$ cat config.mk
export PLATFORM = ihp-sg13g2
export DESIGN_NAME = fixed_packer
export DESIGN_NICKNAME = d
export VERILOG_FILES = /design/src/rtl/fixed_packer_pkg.sv /design/src/rtl/fixed_packer_lzc32.sv /design/src/rtl/fixed_packer.sv
export SDC_FILE = /design/constraint.sdc
export NUM_CORES = 1
export LEC_CHECK = 0
export BUFFER_PORTS_ARGS = -buffer_cell sg13g2_buf_2
export CAP_MARGIN = 10
export CORE_MARGIN = 20
export CORE_UTILIZATION = 48
export CTS_CLUSTER_DIAMETER = 200
export DETAILED_ROUTE_END_ITERATION = 6
export GPL_TIMING_DRIVEN = 0
export PLACE_DENSITY = 0.72
export SLEW_MARGIN = 10
export SYNTH_ARGS = -nofsm -noshare
export SYNTH_HDL_FRONTEND = slang
export SYNTH_SLANG_ARGS = --single-unit
$ cat constraint.sdc
create_clock -name clk -period 2.35 [get_ports clk]
set_clock_uncertainty 0.1 [all_clocks]
set_input_delay 0.5875 -clock clk [delete_from_list [all_inputs] [get_ports clk]]
set_output_delay 0.5875 -clock clk [all_outputs]
set_load 0.02 [all_outputs]
$ cat src/rtl/fixed_packer_pkg.sv
// Shared types and constants for the Q2.30 fixed-point to IEEE-754 single packer.
package packer_pkg;

  localparam int FP_BIAS           = 127;
  localparam int FP_EXP_W          = 8;
  localparam int FP_MAN_W          = 23;
  localparam int FRAC_BITS_DEFAULT = 30;

  typedef enum logic [1:0] {
    IDLE,
    NORM,
    ROUND,
    DONE
  } pk_state_t;

  typedef struct packed {
    logic                sign;
    logic [FP_EXP_W-1:0] exp;
    logic [FP_MAN_W-1:0] man;
  } fp32_t;

  // The most negative input maps onto itself, which is exactly 2^31 as an unsigned magnitude.
  function automatic logic [31:0] abs_fixed(input logic [31:0] v);
    return v[31] ? ((~v) + 32'd1) : v;
  endfunction

endpackage

$ cat src/rtl/fixed_packer_lzc32.sv
// Combinational leading-zero counter for a 32-bit word; an all-zero word reports 32.
module lzc32 (
  input  logic [31:0] in_word,
  output logic [5:0]  lz_count
);

  // Scanning upward lets the highest set bit overwrite any lower ones.
  always_comb begin
    lz_count = 6'd32;
    for (int i = 0; i < 32; i++) begin
      if (in_word[i]) begin
        lz_count = 6'(31 - i);
      end
    end
  end

endmodule

$ cat src/rtl/fixed_packer.sv
// Signed Q2.30 to IEEE-754 single converter with round-to-nearest-even.
// Define FIXED_PACKER_FAST_NORM_EN for a single-cycle leading-zero normaliser.
module fixed_packer
  import packer_pkg::*;
#(
  parameter int DATA_W    = 32,
  parameter int FRAC_BITS = FRAC_BITS_DEFAULT
) (
  input  logic              clk,
  input  logic              rst_n,
  input  logic              in_valid,
  output logic              in_ready,
  input  logic [DATA_W-1:0] in_fixed,
  output logic              out_valid,
  input  logic              out_ready,
  output logic [DATA_W-1:0] out_float,
  output logic              busy
);

  localparam int SHIFT_W   = $clog2(DATA_W);
  localparam int LSB_POS   = DATA_W - 1 - FP_MAN_W;
  localparam int GUARD_POS = LSB_POS - 1;
  localparam int EXP_BASE  = FP_BIAS + DATA_W - 1 - FRAC_BITS;

  localparam logic [FP_EXP_W-1:0] EXP_BASE_V = EXP_BASE[FP_EXP_W-1:0];
  localparam logic [SHIFT_W-1:0]  SHIFT_ONE  = {{(SHIFT_W-1){1'b0}}, 1'b1};

  pk_state_t          state_q, state_d;
  logic               sign_q, sign_d;
  logic [DATA_W-1:0]  mag_q, mag_d;
  logic [SHIFT_W-1:0] shift_q, shift_d;
  fp32_t              out_float_q, out_float_d;

  logic               round_lsb;
  logic               round_guard;
  logic               round_sticky;
  logic               round_up;
  logic [FP_MAN_W:0]  man_sum;
  logic [FP_EXP_W-1:0] exp_pre;
  fp32_t              rounded;

`ifdef FIXED_PACKER_FAST_NORM_EN
  logic [5:0] lz_count;
  logic       lz_unused;

  lzc32 u_lzc (
    .in_word  (mag_q),
    .lz_count (lz_count)
  );

  // The magnitude is never zero in NORM, so the count never reaches 32.
  assign lz_unused = lz_count[5];
`endif

  // Exponent range is 97..129, so 8-bit arithmetic cannot wrap here.
  always_comb begin
    round_lsb    = mag_q[LSB_POS];
    round_guard  = mag_q[GUARD_POS];
    round_sticky = |mag_q[GUARD_POS-1:0];
    round_up     = round_guard & (round_sticky | round_lsb);
    man_sum      = {1'b0, mag_q[DATA_W-2:LSB_POS]} + {{FP_MAN_W{1'b0}}, round_up};
    exp_pre      = EXP_BASE_V - {{(FP_EXP_W-SHIFT_W){1'b0}}, shift_q};
    rounded.sign = sign_q;
    rounded.exp  = exp_pre + {{(FP_EXP_W-1){1'b0}}, man_sum[FP_MAN_W]};
    rounded.man  = man_sum[FP_MAN_W] ? '0 : man_sum[FP_MAN_W-1:0];
  end

  always_comb begin
    state_d     = state_q;
    sign_d      = sign_q;
    mag_d       = mag_q;
    shift_d     = shift_q;
    out_float_d = out_float_q;
    unique case (state_q)
      IDLE: begin
        if (in_valid && in_ready) begin
          sign_d  = in_fixed[DATA_W-1];
          mag_d   = abs_fixed(in_fixed);
          shift_d = '0;
          if (in_fixed == '0) begin
            out_float_d = '0;
            state_d     = DONE;
          end else begin
            state_d = NORM;
          end
        end
      end
      NORM: begin
`ifdef FIXED_PACKER_FAST_NORM_EN
        mag_d   = mag_q << lz_count[SHIFT_W-1:0];
        shift_d = lz_count[SHIFT_W-1:0];
        state_d = ROUND;
`else
        if (mag_q[DATA_W-1]) begin
          state_d = ROUND;
        end else begin
          mag_d   = mag_q << 1;
          shift_d = shift_q + SHIFT_ONE;
        end
`endif
      end
      ROUND: begin
        out_float_d = rounded;
        state_d     = DONE;
      end
      DONE: begin
        if (out_ready) begin
          state_d = IDLE;
        end
      end
      default: state_d = IDLE;
    endcase
  end

  always_ff @(posedge clk or negedge rst_n) begin
    if (!rst_n) begin
      state_q     <= IDLE;
      sign_q      <= 1'b0;
      mag_q       <= '0;
      shift_q     <= '0;
      out_float_q <= '0;
    end else begin
      state_q     <= state_d;
      sign_q      <= sign_d;
      mag_q       <= mag_d;
      shift_q     <= shift_d;
      out_float_q <= out_float_d;
    end
  end

  // Gating with rst_n keeps in_ready low while reset is held even though the state is already IDLE.
  assign in_ready  = rst_n && (state_q == IDLE);
  assign busy      = (state_q != IDLE);
  assign out_valid = (state_q == DONE);
  assign out_float = out_float_q;

endmodule

==> flow_metrics.py <==
metrics = {
    "setup_path": {
        "arrival_ns": 2.38,
        "cp-start-kind": "primary input",
        "max_stage_delay_ns": 0.39,
        "critical_path.max_fanout": 8,
        "r2r-end": "out_float[2]",
        "crit_chain": "buf_2, or4_1, or4_1, buf_4, buf_1, nor4_2, nor2_2, buf_8, buf_16, buf_1, a21o_1",
        "crit_required_ns": 2.47,
        "cp-end-kind": "flip-flop",
        "rr_worst_depth": 10,
        "rrSetupSlack_ns": 0.31,
        "crit_slowest_cell": "nor4_2",
        "path_class": "in2reg",
        "reg2reg_from": "state_q[1]",
    },
    "cts": {
        "hold_buffers": 0,
        "cts_tree": "built",
        "cts_resized": 0,
        "clk_latency_ns": 0.34,
        "cts_num_sinks": 71,
        "cts.path.max_buffers": 2,
        "cts_buffers": 17,
        "cts_setup_buffers": 0,
        "htree_levels": 4,
        "clk_pin_slew_ns": 0.03,
        "clock-root-buffer": "buf_4",
    },
    "drt": {
        "drt_wl_total_um": 18700,
        "viasPerCell": 6.76,
        "drtAntennaViolNets": 0,
        "drc": 0,
        "dr.pass1.iters": 4,
        "post_drt_wl_per_cell_um": 28.5,
        "drtIter0Drc": 376,
        "num_vias": 4428,
    },
    "cells_and_area": {
        "layout_commonest_cell": "buf_2",
        "diodes": 0,
        "num-nets-final": 684,
        "syn_to_final_growth_pct": 16.7,
        "layout_common_cells": "buf_2, buf_1, dfrbpq_1",
        "n_fill_cell": 896,
        "final_util_pct": 58.7,
        "drive_gt1_share_pct": 16.5,
        "post-route-cell-area_um2": 9500,
    },
    "grt": {
        "antenna_found_initial": 0,
        "grt_max_degree": 17,
        "grt_pass1_wl_um": 28900,
        "grtUsageTotal_pct": 8.87,
        "globalRouteOverflowTotal": 0,
        "grt_pass1_vias": 4379,
    },
    "synth": {
        "yosysSeqAreaShare_pct": 42.7,
        "synth_cell_types": 33,
        "yosys-top-cells-area": "dfrbpq_1, a21o_1, o21ai_1",
        "synth_cells": 520,
        "avgSynthCellArea_um2": 15.7,
        "ys_seq_elements": 71,
        "syn_nets": 556,
        "synth_top_area_share_pct": 42.7,
        "synth_area_leader_cell": "dfrbpq_1",
        "netlist_area_um2": 8140,
        "ys_warn_count": 1,
    },
    "min_path": {
        "hold_end": "out_float[24]",
        "hp-class": "reg2reg",
        "hold_depth": 2,
        "min_from": "out_float[24]",
    },
    "placement": {
        "port_buffers": 69,
        "dpl_cell_area_um2": 9060,
        "dpl_worst_slack_ns": -0.234,
        "hpwl_um": 15000,
        "gp_congestion": 0.539,
    },
    "power": {
        "max-vdd-ir-drop_v": 0.00549,
        "p_leak_nw": 467,
        "cellPowerDensity_nw_per_um2": 536,
    },
    "timing": {
        "rsz0062_at_grt": "false",
        "maxSlewViolCount": 0,
        "worst_slew_pin_slew_ns": 0.418,
        "finalCriticalPeriod_ns": 2.26,
        "finalCritPeriodShare_pct": 96.3,
        "setup_ws_ns": 0.0874,
        "setup-tns-final_ns": 0,
        "hold_ws_ns": 0.193,
        "drv_fanout": 1,
        "hold_viol_final": 0,
        "setup_viol": 0,
        "fmax_mhz": 442,
        "slew-limit-headroom_pct": 83.3,
    },
    "floorplanning": {
        "die_w_um": 170,
        "start_util_pct": 50.3,
        "rows": 33,
        "core_area_um2": 16200,
        "die-area_um2": 29000,
        "io_pins": 71,
        "nWellTaps": 0,
        "chipHeight_um": 170,
    },
    "run_status": {
        "violations": "max-fanout violations",
        "status": "finished, violations left",
    },
    "job": {
        "maxCapViolCount": 0,
    },
}
## area by class of cell
cell class,instances,area [um2],area share [%]
plain buffers,54,512,5.39
inverters,20,109,1.15
multi-input cells,375,4040,42.5
clock inverters,9,49.0,0.516
flip-flops and latches,71,3480,36.6
repair buffers,109,916,9.65
clock buffers,17,392,4.13
## how the worst max path moves through the flow
stage	startpoint	cells past startpoint	end
2_1_floorplan	in_fixed[9]	8	out_float[0]
3_3_place_gp	rst_n	7	out_float[0]
3_5_place_dp	in_fixed[9]	11	out_float[2]
4_1_cts	in_fixed[9]	11	out_float[2]
5_1_grt	in_fixed[9]	11	out_float[2]
6_report	in_fixed[9]	11	out_float[2]
## registers in the layout (all words and copies together), names as in the netlist
signal / flops
shift_q: 5
mag_q: 32
state_q: 2
out_float: 31
sign_q: 1
## per-layer routing
| metal | track usage, % | routed length, um | vias to the layer above | part of all wire [%] |
|---|---|---|---|---|
| Metal1 | - | - | 2170 | - |
| Metal2 | 22.4 | 9130 | 2047 | 49 |
| Metal3 | 13.8 | 8230 | 211 | 44 |
| Metal4 | 0.366 | 1310 | 0 | 7.0 |
| Metal5 | 0 | 0 | - | 0 |
## stage by stage
step	total power, mW	std cells
5_1_grt	5.37	655
3_3_place_gp	4.13	589
3_5_place_dp	4.25	629
6_report	5.09	655
4_1_cts	5.11	655
2_1_floorplan	3.64	520
## cell usage after synthesis, drive strengths merged
library cell	number
nand4	22
nor2	39
a22oi	20
a21o	30
nor4	13
nand2b	5
or2	4
nor2b	2
o21ai	37
a21oi	12
and4	3
nand3b	12
or3	4
nand3	30
or4	18
buf	54
dfrbpq	71
inv	20
mux2	13
xor2	17
and2	12
nand2	36
and3	3
nor3	22
a221oi	7
xnor2	14
## cells by family (layout without fill, tap and decap cells)
group           after synthesis  in the layout  share of synthesized area, %
simple gates                225            225                          27.2
compound gates              106            106                          14.1
buf+inv                      74            209                          7.62
flops                        71             71                          42.7
xor+xnor                     31             31                          5.53
mux                          13             13                          2.90
## power breakdown
part | internal [mW] | switching, mW | total (mW)
clock | 0.524 | 0.337 | 0.861
combinational | 0.737 | 0.948 | 1.68
sequential | 2.35 | 0.197 | 2.55
total | 3.61 | 1.48 | 5.09
## worst max-delay path: cells and delay by family
| kind | cells | cell delay [ns] |
|---|---|---|
| buffers and inverters | 6 | 0.64 |
| AO/OA/AOI/OAI | 1 | 0.15 |
| AND/OR/NAND/NOR | 4 | 1.00 |
No activity file was read; power rests on OpenSTA's default activity.
